--- src/rtl/fm_logsin_exp.sv ---
// FM operator output stage: phase + log attenuation to signed sample.
// Quarter-wave log-sine, log add, exp table with shift, sign restore.
module fm_logsin_exp #(
  parameter int PSZ = 10,
  parameter int LSZ = 12,
  parameter int ESZ = 8,
  parameter int OSZ = 12,
  parameter int TSZ = 3
) (
  input  logic           clk,
  input  logic           reset_n,
  input  logic           in_valid,
  input  logic [TSZ-1:0] in_tag,
  input  logic [PSZ-1:0] phase,
  input  logic [LSZ-1:0] atten,
  output logic           out_valid,
  output logic [TSZ-1:0] out_tag,
  output logic [OSZ-1:0] out_sample
);

  localparam int AW = PSZ - 2;
  localparam int N  = 2 ** AW;
  localparam int EN = 2 ** ESZ;
  localparam int EW = 10;
  localparam int IW = LSZ + 1 - ESZ;
  localparam int MW = EW + 1;
  localparam logic [IW-1:0] IMAX = IW'(OSZ - 1);
  localparam real PI = 3.141592653589793;

  // Tables are computed at elaboration from the
  // same formulas used to build the offline images.
  function automatic logic [LSZ-1:0] logsin_val(int i);
    real x;
    x = (real'(i) + 0.5) * PI / real'(2 * N);
    return LSZ'($rtoi(-$ln($sin(x)) / $ln(2.0)
                      * 256.0 + 0.5));
  endfunction

  function automatic logic [EW-1:0] exp_val(int j);
    real x;
    x = $pow(2.0, real'(j) / real'(EN)) - 1.0;
    return EW'($rtoi(x * 1024.0 + 0.5));
  endfunction

  logic [LSZ-1:0] ls_rom [N];
  logic [EW-1:0]  ex_rom [EN];

  for (genvar gi = 0; gi < N; gi++) begin : g_ls
    assign ls_rom[gi] = logsin_val(gi);
  end

  for (genvar gj = 0; gj < EN; gj++) begin : g_ex
    assign ex_rom[gj] = exp_val(gj);
  end

  // input capture
  logic           v0_q;
  logic [TSZ-1:0] t0_q;
  logic [PSZ-1:0] ph0_q;
  logic [LSZ-1:0] at0_q;
  // S1: folded address
  logic           v1_q, s1_q;
  logic [TSZ-1:0] t1_q;
  logic [AW-1:0]  a1_q;
  logic [LSZ-1:0] at1_q;
  // S2: log-sine read
  logic           v2_q, s2_q;
  logic [TSZ-1:0] t2_q;
  logic [LSZ-1:0] ls2_q;
  logic [LSZ-1:0] at2_q;
  // S3: exp read
  logic           v3_q, s3_q;
  logic [TSZ-1:0] t3_q;
  logic [IW-1:0]  i3_q;
  logic [EW-1:0]  ex3_q;
  // S4: output
  logic           v4_q;
  logic [TSZ-1:0] t4_q;
  logic [OSZ-1:0] smp_q, smp_d;

  logic           sign0;
  logic [AW-1:0]  addr0;
  logic [LSZ:0]   sum2;
  logic [ESZ-1:0] frac2;
  logic [MW-1:0]  mag3;

  // Quarter-wave fold: top bit is sign, next bit mirrors.
  always_comb begin
    sign0 = ph0_q[PSZ-1];
    addr0 = ph0_q[AW-1:0] ^ {AW{ph0_q[PSZ-2]}};
  end

  // Log-domain add; exp table stores the inverted fraction.
  always_comb begin
    sum2  = {1'b0, ls2_q} + {1'b0, at2_q};
    frac2 = ~sum2[ESZ-1:0];
  end

  // Mantissa shift, underflow to zero, sign restore.
  always_comb begin
    mag3 = '0;
    if (i3_q < IMAX) begin
      mag3 = {1'b1, ex3_q} >> i3_q;
    end
    smp_d = s3_q ? -{1'b0, mag3} : {1'b0, mag3};
  end

  // Control path: valid, sign and tag are cleared by reset.
  always_ff @(posedge clk or negedge reset_n) begin
    if (!reset_n) begin
      v0_q <= 1'b0;
      t0_q <= '0;
      v1_q <= 1'b0;
      s1_q <= 1'b0;
      t1_q <= '0;
      v2_q <= 1'b0;
      s2_q <= 1'b0;
      t2_q <= '0;
      v3_q <= 1'b0;
      s3_q <= 1'b0;
      t3_q <= '0;
      v4_q <= 1'b0;
      t4_q <= '0;
      smp_q <= '0;
    end else begin
      v0_q <= in_valid;
      t0_q <= in_tag;
      v1_q <= v0_q;
      s1_q <= sign0;
      t1_q <= t0_q;
      v2_q <= v1_q;
      s2_q <= s1_q;
      t2_q <= t1_q;
      v3_q <= v2_q;
      s3_q <= s2_q;
      t3_q <= t2_q;
      v4_q <= v3_q;
      if (v3_q) begin
        t4_q  <= t3_q;
        smp_q <= smp_d;
      end
    end
  end

  // Data path: ROM reads and operands, never reset.
  always_ff @(posedge clk) begin
    ph0_q <= phase;
    at0_q <= atten;
    a1_q  <= addr0;
    at1_q <= at0_q;
    ls2_q <= ls_rom[a1_q];
    at2_q <= at1_q;
    i3_q  <= sum2[LSZ:ESZ];
    ex3_q <= ex_rom[frac2];
  end

  assign out_valid  = v4_q;
  assign out_tag    = t4_q;
  assign out_sample = smp_q;

endmodule
--- config.mk ---
export PLATFORM = ihp-sg13g2
export DESIGN_NAME = fm_logsin_exp
export DESIGN_NICKNAME = d
export VERILOG_FILES = /design/src/rtl/fm_logsin_exp.sv
export SDC_FILE = /design/constraint.sdc
export NUM_CORES = 1
export LEC_CHECK = 0
export BUFFER_PORTS_ARGS = -buffer_cell sg13g2_buf_2
export CELL_PAD_IN_SITES_DETAIL_PLACEMENT = 0
export CELL_PAD_IN_SITES_GLOBAL_PLACEMENT = 1
export CORE_ASPECT_RATIO = 1.4
export CORE_UTILIZATION = 45
export DETAILED_ROUTE_END_ITERATION = 10
export PLACE_DENSITY_LB_ADDON = 0.1
export SLEW_MARGIN = 20
export SYNTH_ARGS = -nofsm -noshare
export SYNTH_HDL_FRONTEND = slang
export SYNTH_SLANG_ARGS = --single-unit
--- constraint.sdc ---
create_clock -name clk -period 2.1 [get_ports clk]
set_clock_uncertainty 0.05 [all_clocks]
set_input_delay 0.315 -clock clk [delete_from_list [all_inputs] [get_ports clk]]
set_output_delay 0.315 -clock clk [all_outputs]
set_load 0.02 [all_outputs]
* After elaboration in Yosys (flattened, before gate mapping)
Memory sizes are Yosys's and may differ from the RTL's. A register that Yosys moved wholly into a read port is not among the register bits.
Index checks and enable logic that the tools add are counted.
** Word-level totals
- Register bits after elaboration :: 94
- Bits in read-only memories :: 5632
- Input bits :: 28
- Output and inout port bits :: 16
- Logic and storage cells :: 32
- Memories kept :: 2
** Operators by class
- $add $sub $neg :: 2
- $lt $le $gt $ge :: 1
- Shift operators :: 1
- Multiplexer cells :: 2
- Bitwise gates (word level) :: 4
** Memories
- (name not given) :: depth 256, bits a word 12, read ports 1, clocked after memory_dff 1, wr ports 0, line 151 : ls2_q <= ls_rom[a1_q];
- (name not given) :: depth 256, bits a word 10, read ports 1, clocked after memory_dff 1, wr ports 0, line 154 : ex3_q <= ex_rom[frac2];
** Operator list (number)
- $not A8 Y9 :: 2
- $add A12 B12 Y13 :: 1
- $mux W12 :: 1
- $neg A11 Y12 :: 1
- $mux W11 :: 1
- $shr A11 B5 Y11 :: 1
- $not A8 Y8 :: 1
- $xor A8 B8 Y8 :: 1
- $lt A5 B4 Y1 const B :: 1

* Longest topological paths before layout
Gate-level depths: netlist of the first run.
- Depth after elaboration :: 4
- Gate-level depth with buffers :: 15

* Worst setup path after synthesis of the first run
Ideal clock, no wire load.
- Kind :: reg-to-reg
- Start point :: register ls2_q[2]
- End point :: register ex3_q[1]
- Arrival :: 1.611 ns
- Data required time :: 1.923 ns
- Path slack :: 0.312 ns
- Cell stages (with the launch flop) :: 14
- Buffers on the path :: 3
- Cells stage by stage :: dfrbpq_1 > buf_8 > or2_2 > a21o_1 > and4_1 > buf_4 > a21oi_2 > xor2_1 > buf_8 > and4_1 > nand4_1 > nand4_1 > nand3_1 > o21ai_1
** Between the ends
- Cells in the longest elaborated chain, start to end :: 3
** Ends and longest elaborated chain
- from (decl) :: line 69 : logic [LSZ-1:0] ls2_q;
- $add A12 B12 Y13 :: line 95 : sum2 = {1'b0, ls2_q} + {1'b0, at2_q};
- $not A8 Y8 :: line 96 : frac2 = ~sum2[ESZ-1:0];
- $not A8 Y9 (implied by the code) :: line 154
- to (decl) :: line 75 : logic [EW-1:0] ex3_q;
No other way between the ends.
A chain may end at the register's enable or synchronous reset.

* Worst setup path in the final report of the first run
- Start point :: register ls2_q[1]
- End point :: register ex3_q[1]
The elaborated chain is that of the path after synthesis.

==> results of run 1 <==
## metal layers
layer / wire length (µm) / track usage (%) / up-vias
Metal5: 125 / 0 / -
Metal2: 26100 / 33.0 / 5619
Metal4: 7480 / 2.19 / 25
Metal1: - / - / 5753
Metal3: 18900 / 15.2 / 961
## cell type report
class / instances / area share, %
Inverter: 19 / 0.455
Timing Repair Buffer: 402 / 16.5
Clock inverter: 12 / 0.287
Tie cell: 81 / 2.58
Multi-Input combinational cell: 1097 / 48.5
Sequential cell: 116 / 25.0
Clock buffer: 49 / 6.61
## cell families after synthesis
kind of cell	Yosys count
flip-flops	116
AND/OR/NAND/NOR	539
other	1
AO/OA/AOI/OAI	457
buffers and inverters	175
XOR/XNOR	60
multiplexers	41
## worst max-delay path by stage
stage | endpoint | depth (start not counted)
floorplan | ex3_q[1] | 13
global placement | ex3_q[1] | 13
detailed placement | ex3_q[1] | 13
CTS | ex3_q[1] | 11
global route | ex3_q[1] | 13
finish | ex3_q[1] | 12
## report_power, final
part           total (µW)  switching [µW]  internal, µW
clock                3190             922          2270
sequential           3660             208          3450
combinational        7970            4640          3330
## timing repair
action,4_1_cts,5_1_grt
hold endpoints to repair,26,0
hold buffers,26,0
resized for setup,0,57
setup buffers,1,35
setup endpoints to repair,3,9
pin swaps,2,39
## cells in the mapped netlist, drive strengths merged
master,number,area [µm²]
a221oi,48,697
nor3,46,425
nand2,148,1090
nor4,16,174
mux4,9,343
or3,6,76.2
tiehi,1,7.26
a21o,22,279
xor2,21,305
and4,4,58.1
buf,156,1620
inv,19,103
nand2b,20,181
mux2,32,581
and2,20,181
a21oi,127,1160
nand3b,5,63.5
nand3,53,481
o21ai,196,1780
and3,3,38.1
xnor2,39,566
nor2b,5,45.4
nor2,160,1180
or4,3,43.5
or2,20,185
dfrbpq,116,5680
nand4,30,327
a22oi,64,694
## critical path: stages (launching register included)
cell and delay (ns):
dfrbpq_2 0.20, buf_1 0.10, xnor2_1 0.18, buf_2 0.20, buf_2 0.15, nor2_1 0.12
nand2_1 0.08, or2_1 0.09, and4_1 0.17, nand4_1 0.23, nand4_1 0.16, nand3_1 0.13
o21ai_1 0.06
## flip-flops by register name (all words and copies together), names as in the netlist, 5 cells and up
name / flops
a1_q: 8
at0_q: 12
at1_q: 12
at2_q: 12
ex3_q: 10
i3_q: 5
ls2_q: 12
out_sample: 12
ph0_q: 10
## cells in the final DEF (no fill, tap or decap), types with 53 or more instances in the layout
| master | n |
|---|---|
| a21oi_1 | 124 |
| o21ai_1 | 196 |
| dfrbpq_1 | 110 |
| a22oi_1 | 64 |
| nor2_1 | 153 |
| tiehi | 81 |
| nand3_1 | 53 |
| buf_1 | 237 |
| nand2_1 | 141 |
| buf_2 | 105 |
## per-stage QoR
step	util, %	setup TNS [ns]	cell area (µm²)	setup slack, ns	instances
4_1_cts	55.7	-0.000342	22300	-0.000342	1744
2_1_floorplan	-	0	18900	0.312	1469
3_3_place_gp	50.7	-0.0826	20300	-0.0401	1656
3_5_place_dp	50.7	-0.126	20300	-0.0435	1656
5_1_grt	57.0	-0.103	22700	-0.101	1776
6_report	57.0	0	22700	0.0381	1776
==> summary.md, run 1 <==
| Metric | Value |
|---|---|
| Simple-gate share of the synthesized area | 24.8% |
| Max Freq | 485 MHz |
| Status | finished, violations left |
| GR Util All Layers | 12.1% |
| Max-fanout violation count | 1 |
| Overall power | 14800 µW |
| Failing checks | fanout limit |
| Max cap viols | 0 |
| RD Place Congestion | 0.537 |
| Mux contribution to synthesized area | 5.03% |
| H-tree depth | 5 |
| Final min period | 2.06 ns |
| Largest net degree at the start of global routing | 17 |
| Worst slew pin tran | 0.453 ns |
| Final ANT Viol Nets | 0 |
| Max-Slew Margin vs Limit | 81.9% |
| Startpoint class of the critical path | flop |
| Area grow syn2layout | 23.9% |
| Share of cells above drive strength 1 | 12.5% |
| CTS tree | done |
| Required time of the critical path | 2.29 ns |
| Port Buf Inserts | 43 |
| Full die area | 0.0564 mm² |
| Final setup fails | 0 |
| CTS root buf | buf_8 |
| Synth Warn # | 1 |
| Crit end category | flop |
| First-pass detailed-route iteration total | 5 |
| Final hold violations | 0 |
| Global-route wire length before repair | 78800 µm |
| Final Max Slew Viols | 0 |
| Final worst-path cycle share | 98.2% |
| HPWL Detailed | 40800 µm |
| Clk slew on worst S/H paths | 0.03 ns |
| DR vias | 12400 |
| Nets | 1794 |
| Crit Path Max Fanout | 7 |
| Clock Latency Late Sink | 0.36 ns |
| Vias in the first global route | 11400 |
| Complex-gate fraction of the synthesized area | 25.1% |
| IO Pins | 44 |
| Die height | 274 µm |
| Tap cell count | 0 |
| Ant. Diodes | 0 |
| Drc violations | 0 |
| CTS Buffer Depth | 3 |
| Leak Pwr | 1.20 µW |
| DRT Wirelength | 52600 µm |
| Multi-input logic area | 0.0110 mm² |
| RSZ-0062 raised after global routing | yes |
| Combinational family with the most area after synthesis | compound AO/OA/AOI/OAI gates |
| Setup crit start | ls2_q[1] |
| FF+latch count, synth | 116 |
| Post-Syn Area | 0.0184 mm² |
| Die width | 206 µm |
| R2R depth | 12 |
| R2R setup slack | 0.04 ns |
| Cell Rows | 62 |
| Worst r2r src | ls2_q[1] |
| Min Hold Slack | 0.136 ns |
| Initial core utilization | 46.0% |
| Worst min path class | in2async |
| Seq/Total Area, Yosys | 31.0% |
| CTS buffer count | 49 |
| Synth cell types | 36 |
| Worst EP arrival | 2.25 ns |
| Worst vdd ir | 14.1 mV |
| Initial DRC count | 1370 |
| PwrDens | 652 mW/mm² |
| CP Class | reg2reg |
| DR WL/cell | 29.6 µm |
| Post-synthesis xor/xnor area fraction | 4.75% |
| TritonCTS Sinks | 116 |
| Syn_area_per_cell | 13.2 µm² |
| Sequential standard cell area | 0.00569 mm² |
| Vias per std cell | 6.96 |
| Core area | 0.0399 mm² |
| Fillers | 2371 |
| Initial antenna violation count | 0 |
| Grt total ovfl | 0 |
| Synth Instances | 1389 |
| Worst R2R End | ex3_q[1] |
Power figures use the tool's default switching activity.
==> run 2: changes to the inputs <==
--- a/config.mk
+++ b/config.mk
@@ -11,7 +11,7 @@
 export CORE_ASPECT_RATIO = 1.4
 export CORE_UTILIZATION = 45
 export DETAILED_ROUTE_END_ITERATION = 10
-export PLACE_DENSITY_LB_ADDON = 0.1
+export PLACE_DENSITY_LB_ADDON = 0.3
 export SLEW_MARGIN = 20
 export SYNTH_ARGS = -nofsm -noshare
 export SYNTH_HDL_FRONTEND = slang
==> run 2 against run 1 <==
  * Highest routed layer unchanged
  * Largest cell class unchanged
  * Global-route usage is 0.13 points lower
  * Routed wire length shrank 1.9%
  * Power down 2.1%
  * Utilization shrank 0.80 points
  * Combinational power down 4.1%
  * Fmax grew 0.27%
  * Via count down 0.51%
  * Critical path type unchanged
  * The flow still finishes with violations (fanout limit)
  * Register-to-register slack about the same
  * Critical endpoint is now ex3_q[2]
==> summary.md, run 2 (synthesis results as in run 1) <==
| Metric | Value |
|---|---|
| Final ANT Viol Nets | 0 (unchanged) |
| Initial core utilization | 46.0% (unchanged) |
| CTS root buf | buf_8 |
| Vias in the first global route | 11400 (-0.37%) |
| Commonest non-fill, non-tap cell in the layout | buf_1 |
| Max-fanout violation count | 1 (unchanged) |
| Area grow syn2layout | 22.2% |
| Clk slew on worst S/H paths | 0.03 ns (about the same) |
| CTS buffer count | 49 (unchanged) |
| Startpoint class of the critical path | flop |
| Dpl cells | 1646 (-0.60%) |
| CTS tree | done |
| Clock Latency Late Sink | 0.37 ns (about the same) |
| Highest-count cells in the layout ignoring fill and taps | buf_1 (239), o21ai_1 (196), nor2_1 (153) |
| Max Freq | 486 MHz (+0.27%) |
| Final Max Slew Viols | 0 (unchanged) |
| DR WL/cell | 29.3 µm (-1.0%) |
| Final min period | 2.06 ns (-0.00561 ns) |
| First-pass detailed-route iteration total | 5 (unchanged) |
| CTS Buffer Depth | 3 (unchanged) |
| Min Hold Slack | 0.105 ns (-0.0309 ns) |
| Cell Rows | 62 (unchanged) |
| Crit Path Max Fanout | 8 (+1) |
| H-tree depth | 5 (unchanged) |
| TritonCTS Sinks | 116 (unchanged) |
| GRT busiest layer | Metal2 |
| Ant. Diodes | 0 (unchanged) |
| Final worst-path cycle share | 97.9% (-0.27 points) |
| Tap cell count | 0 (unchanged) |
| Multi-input logic area | 0.0110 mm² (-0.40%) |
| Drc violations | 0 (unchanged) |
| Full die area | 0.0564 mm² (unchanged) |
| Worst slew pin tran | 0.491 ns (+0.0383 ns) |
| Nets | 1779 (-0.84%) |
| GR Util All Layers | 12.0% (-0.13 points) |
| Cell mode on critical path | a221oi_1 |
| PwrDens | 647 mW/mm² (-0.75%) |
| Die width | 206 µm (unchanged) |
| Max-Slew Margin vs Limit | 80.4% (-1.5 points) |
| Final setup fails | 0 (unchanged) |
| Crit-path leading delay family | simple AND/OR/NAND/NOR gates |
| WP buf/inv | 3 (unchanged) |
| Die height | 274 µm (unchanged) |
| Metal3 GRT Util | 14.6% (-0.69 points) |
| R2R setup slack | 0.04 ns (about the same) |
| Overall power | 14500 µW (-2.1%) |
| Fin util | 56.2% (-0.80 points) |
| Final hold violations | 0 (unchanged) |
| CP Class | reg2reg |
| Largest net degree at the start of global routing | 17 (unchanged) |
| DR vias | 12300 (-0.51%) |
| Port Buf Inserts | 43 (unchanged) |
| Vias per std cell | 6.98 (+0.34%) |
| Initial antenna violation count | 0 (unchanged) |
| Grt total ovfl | 0 (unchanged) |
| RD Place Congestion | 0.571 (+6.3%) |
| Max cap viols | 0 (unchanged) |
| Metal4 Resource Use GR | 2.57% (+0.38 points) |
| CP cell instances | xnor2_1 > buf_2 > nor3_2 > buf_1 > o21ai_1 > buf_1 > a221oi_1 > or3_1 > a221oi_1 > nor4_1 > nor3_1 > a221oi_1 |
| Core area | 0.0399 mm² (unchanged) |
| Metal3 Routed Length | 18000 µm (-4.7%) |
| Fillers | 2387 (+0.67%) |
| IO Pins | 44 (unchanged) |
| Worst EP arrival | 2.21 ns (-0.04 ns) |
| Global-route wire length before repair | 78600 µm (-0.37%) |
| Worst R2R End | ex3_q[2] |
| Worst r2r src | ls2_q[2] |
| Post-route insts no fill | 1761 (-0.84%) |
| Metal2 usage | 32.9% (-0.084 points) |
| Leak Pwr | 1.20 µW (+0.66%) |
| Slowest cell on the critical path | dfrbpq_2 |
| DRT Wirelength | 51600 µm (-1.9%) |
| Status | finished, violations left |
| RSZ-0062 raised after global routing | yes |
| Worst min path class | in2async |
| Max incr delay on CP | 0.22 ns (about the same) |
| Failing checks | fanout limit |
| HPWL Detailed | 40600 µm (-0.47%) |
| Required time of the critical path | 2.25 ns (-0.04 ns) |
| DRT Metal2 WL | 25000 µm (-4.0%) |
| Routed wl Metal4 | 8510 µm (+14%) |
| Worst vdd ir | 10.7 mV (-24%) |
| Crit end category | flop |
| Share of cells above drive strength 1 | 11.4% (-1.1 points) |
| Initial DRC count | 1551 (+13%) |
| Sequential standard cell area | 0.00570 mm² (about the same) |
| R2R depth | 12 (unchanged) |
run 2: what timing repair did:
item	CTS	global route
gates resized for setup	1	33
setup buffers	8	21
hold buffers	26	0
endpoints found under the hold margin	26	0
pin swaps	4	25
setup endpoints to repair	2	8
gates cloned	0	0
run 2: area by class of cell:
class	instances	area share [%]
clock inverters	12	0.291
inverters	19	0.461
tie cells	81	2.62
repair buffers	387	15.5
multi-input cells	1097	49.0
flip-flops and latches	116	25.4
clock buffers	49	6.71
run 2: worst max-delay path by stage:
stage / startpoint / end / slack, ns / cells after the start
floorplan: ls2_q[2] / ex3_q[1] / 0.31 / 13
global placement: ls2_q[1] / ex3_q[2] / -0.08 / 13
detailed placement: ls2_q[1] / ex3_q[2] / -0.09 / 13
CTS: at2_q[3] / ex3_q[1] / 0.007 / 13
global route: ls2_q[2] / ex3_q[1] / -0.03 / 12
finish: ls2_q[2] / ex3_q[2] / 0.04 / 12
run 2: stage by stage:
step | instance area, µm² | TNS (ns) | setup WS (ns)
after global placement | 20100 | -0.140 | -0.0765
after global routing | 22400 | -0.0856 | -0.0302
after floorplan | 18900 | 0 | 0.312
after CTS | 22200 | 0 | 0.00658
final | 22400 | 0 | 0.0437
after detailed placement | 20100 | -0.159 | -0.0899
run 2: power by group:
group          internal, µW  switching, µW
Combinational          3100           4540
Sequential             3450            222
Clock                  2270            919
Total                  8820           5680
run 2: worst register-to-register path: cells and delay by family (launching register included):
family                 cells  stage delay, ns
AO/OA/AOI/OAI              4            0.53
XOR/XNOR                   1            0.13
buffers and inverters      3            0.41
flip-flops                 1            0.22
AND/OR/NAND/NOR            4            0.56
run 2: layer usage:
| layer | vias up | part of all wire, % |
|---|---|---|
| Metal1 | 5708 | - |
| Metal2 | 5594 | 49 |
| Metal3 | 981 | 35 |
| Metal4 | 12 | 16 |
| Metal5 | - | 0.097 |
==> run 3: changes to the inputs <==
--- a/config.mk
+++ b/config.mk
@@ -10,6 +10,7 @@
 export CELL_PAD_IN_SITES_GLOBAL_PLACEMENT = 1
 export CORE_ASPECT_RATIO = 1.4
 export CORE_UTILIZATION = 45
+export CTS_BUF_LIST = sg13g2_buf_8
 export DETAILED_ROUTE_END_ITERATION = 10
 export PLACE_DENSITY_LB_ADDON = 0.3
 export SLEW_MARGIN = 20
==> run 3 against run 2 <==
  * Via count fell by 0.56%
  * Fmax down 1.3%
  * Setup slack worse by 0.026 ns
  * Combinational power is essentially flat
  * The run still ends with fanout limit unresolved
  * Global-route usage down 0.084 points
  * Clock-buffer cell count did not move
  * Power is 4.3% lower
  * Highest routed layer unchanged
  * Critical path depth grew 1
  * Die area stayed put
  * Register-to-register slack worse by 0.03 ns
  * Sequential power about the same
==> summary.md, run 3 (synthesis results as in run 1) <==
| Metric | Value |
|---|---|
| Status | finished, violations left |
| Failing checks | fanout limit |
| Max Freq | 480 MHz (-1.3%) |
| Pre-CTS setup slack | -0.0899 ns (unchanged) |
| Worst setup path end | ex3_q[1] |
| Largest net degree at the start of global routing | 17 (unchanged) |
| Setup crit start | ls2_q[1] |
| Highest-count cells in the layout ignoring fill and taps | buf_1 (245), o21ai_1 (196), nor2_1 (153) |
| Fillers | 2434 (+2.0%) |
| R2R setup slack | 0.02 ns (-0.03 ns) |
| First-pass detailed-route iteration total | 5 (unchanged) |
| Final Max Slew Viols | 0 (unchanged) |
| TritonCTS Sinks | 116 (unchanged) |
| Final min period | 2.08 ns (+0.0263 ns) |
| CTS root buf | buf_8 |
| Max cap viols | 0 (unchanged) |
| Sequential standard cell area | 0.00570 mm² (unchanged) |
| # hold bufs at CTS | 0 (-100%) |
| Worst R2R End | ex3_q[1] |
| Routed wl Metal4 | 8190 µm (-3.7%) |
| Final hold violations | 0 (unchanged) |
| Max incr delay on CP | 0.24 ns (+0.02 ns) |
| Final setup fails | 0 (unchanged) |
| CTS Buffer Depth | 3 (unchanged) |
| Multi-input logic area | 0.0110 mm² (+0.15%) |
| RSZ-0062 raised after global routing | yes |
| Crit end category | flop |
| Final ANT Viol Nets | 0 (unchanged) |
| Ant. Diodes | 0 (unchanged) |
| Die width | 206 µm (unchanged) |
| RD Place Congestion | 0.571 (unchanged) |
| CP Class | reg2reg |
| Metal3 Routed Length | 18000 µm (+0.29%) |
| Crit-path leading delay family | simple AND/OR/NAND/NOR gates |
| DRT Wirelength | 51100 µm (-0.95%) |
| Global-route wire length before repair | 77800 µm (-0.97%) |
| Crit Path Max Fanout | 8 (unchanged) |
| Slowest cell on the critical path | nand4_1 |
| DP Area | 0.0201 mm² (unchanged) |
| Port Buf Inserts | 43 (unchanged) |
| GR Util All Layers | 11.9% (-0.084 points) |
| Cell Rows | 62 (unchanged) |
| Nets | 1759 (-1.1%) |
| DR WL/cell | 29.3 µm (+0.19%) |
| Initial DRC count | 1525 (-1.7%) |
| Vias in the first global route | 11200 (-0.93%) |
| WP buf/inv | 3 (unchanged) |
| Leak Pwr | 1.23 µW (+2.2%) |
| PwrDens | 638 mW/mm² (-1.3%) |
| Final Instance Area | 0.0217 mm² (-3.1%) |
| CTS tree | done |
| Share of cells above drive strength 1 | 11.7% (+0.30 points) |
| Worst vdd ir | 24.1 mV (+120%) |
| CP cell instances | nand3_1 > nand4_1 > nand4_1 > buf_2 > xnor2_1 > buf_8 > buf_1 > mux2_1 > and4_1 > nand4_1 > nand4_1 > nand3_1 > o21ai_1 |
| Max-Slew Margin vs Limit | 80.1% (-0.30 points) |
| CTS buffer count | 49 (unchanged) |
| HPWL Detailed | 40600 µm (unchanged) |
| Worst EP arrival | 2.20 ns (about the same) |
| Clock Latency Late Sink | 0.30 ns (-0.07 ns) |
| Crit path depth | 13 (+1) |
| Max-fanout violation count | 1 (unchanged) |
| Final worst-path cycle share | 99.2% (+1.3 points) |
| Initial antenna violation count | 0 (unchanged) |
| H-tree depth | 5 (unchanged) |
| Grt total ovfl | 0 (unchanged) |
| Required time of the critical path | 2.22 ns (-0.03 ns) |
| Area grow syn2layout | 18.4% |
| Startpoint class of the critical path | flop |
| Initial core utilization | 46.0% (unchanged) |
| Worst slew pin tran | 0.499 ns (+0.00760 ns) |
| Full die area | 0.0564 mm² (unchanged) |
| Worst r2r src | ls2_q[1] |
| Cell mode on critical path | nand4_1 |
| Core area | 0.0399 mm² (unchanged) |
| Tap cell count | 0 (unchanged) |
| Min Hold Slack | 0.0537 ns (-0.0511 ns) |
| Worst min path class | in2reg |
| DR vias | 12200 (-0.56%) |
| Die height | 274 µm (unchanged) |
| IO Pins | 44 (unchanged) |
| DRT Metal2 WL | 24800 µm (-1.1%) |
| Vias per std cell | 7.02 (+0.58%) |
| Clk slew on worst S/H paths | 0.03 ns (about the same) |
| Setup ws final | 0.0174 ns (-0.0263 ns) |
| Drc violations | 0 (unchanged) |
| R2R depth | 13 (+1) |
| Commonest non-fill, non-tap cell in the layout | buf_1 |
run 3: how the worst min path moves through the flow:
stage                   from        to  slack [ns]  cells after the start
floorplan           at0_q[0]  at1_q[0]        0.13                      0
global placement    at0_q[4]  at1_q[4]        0.13                      0
detailed placement  at0_q[7]  at1_q[7]        0.13                      0
CTS                 phase[0]  ph0_q[0]        0.02                      1
global route        phase[3]  ph0_q[3]        0.02                      1
finish              phase[0]  ph0_q[0]        0.05                      1
run 3: metrics by stage:
stage | instances | util [%] | TNS [ns] | power, µW
finish | 1741 | 54.4 | 0 | 13900
global route | 1741 | 54.4 | -0.137 | 14700
CTS | 1717 | 53.6 | 0 | 13500
detailed placement | 1646 | 50.4 | -0.159 | 10900
global placement | 1646 | 50.4 | -0.140 | 10800
floorplan | 1469 | - | 0 | 8670
run 3: per-layer routing:
| metal | GRT usage [%] | part of all wire, % | up-vias |
|---|---|---|---|
| Metal2 | 32.3 | 48 | 5551 |
| Metal3 | 14.6 | 35 | 978 |
| Metal1 | - | - | 5676 |
| Metal4 | 2.73 | 16 | 21 |
| Metal5 | 0 | 0.19 | - |
run 3: area by class of cell:
type	count	share of cell area, %
multi-input combinational	1097	50.6
sequential	116	26.2
timing repair buffer	367	14.4
clock buffer	49	5.32
tie	81	2.70
inverter	19	0.476
clock inverter	12	0.300
run 3: repair_timing:
item,CTS,global route
setup endpoints to repair,3,8
gates resized for setup,3,37
setup buffers,10,25
hold endpoints to repair,0,0
pin swaps,5,27
run 3: power breakdown:
part	internal (µW)	switching, µW
sequential	3450	221
combinational	3120	4540
clock	1720	825
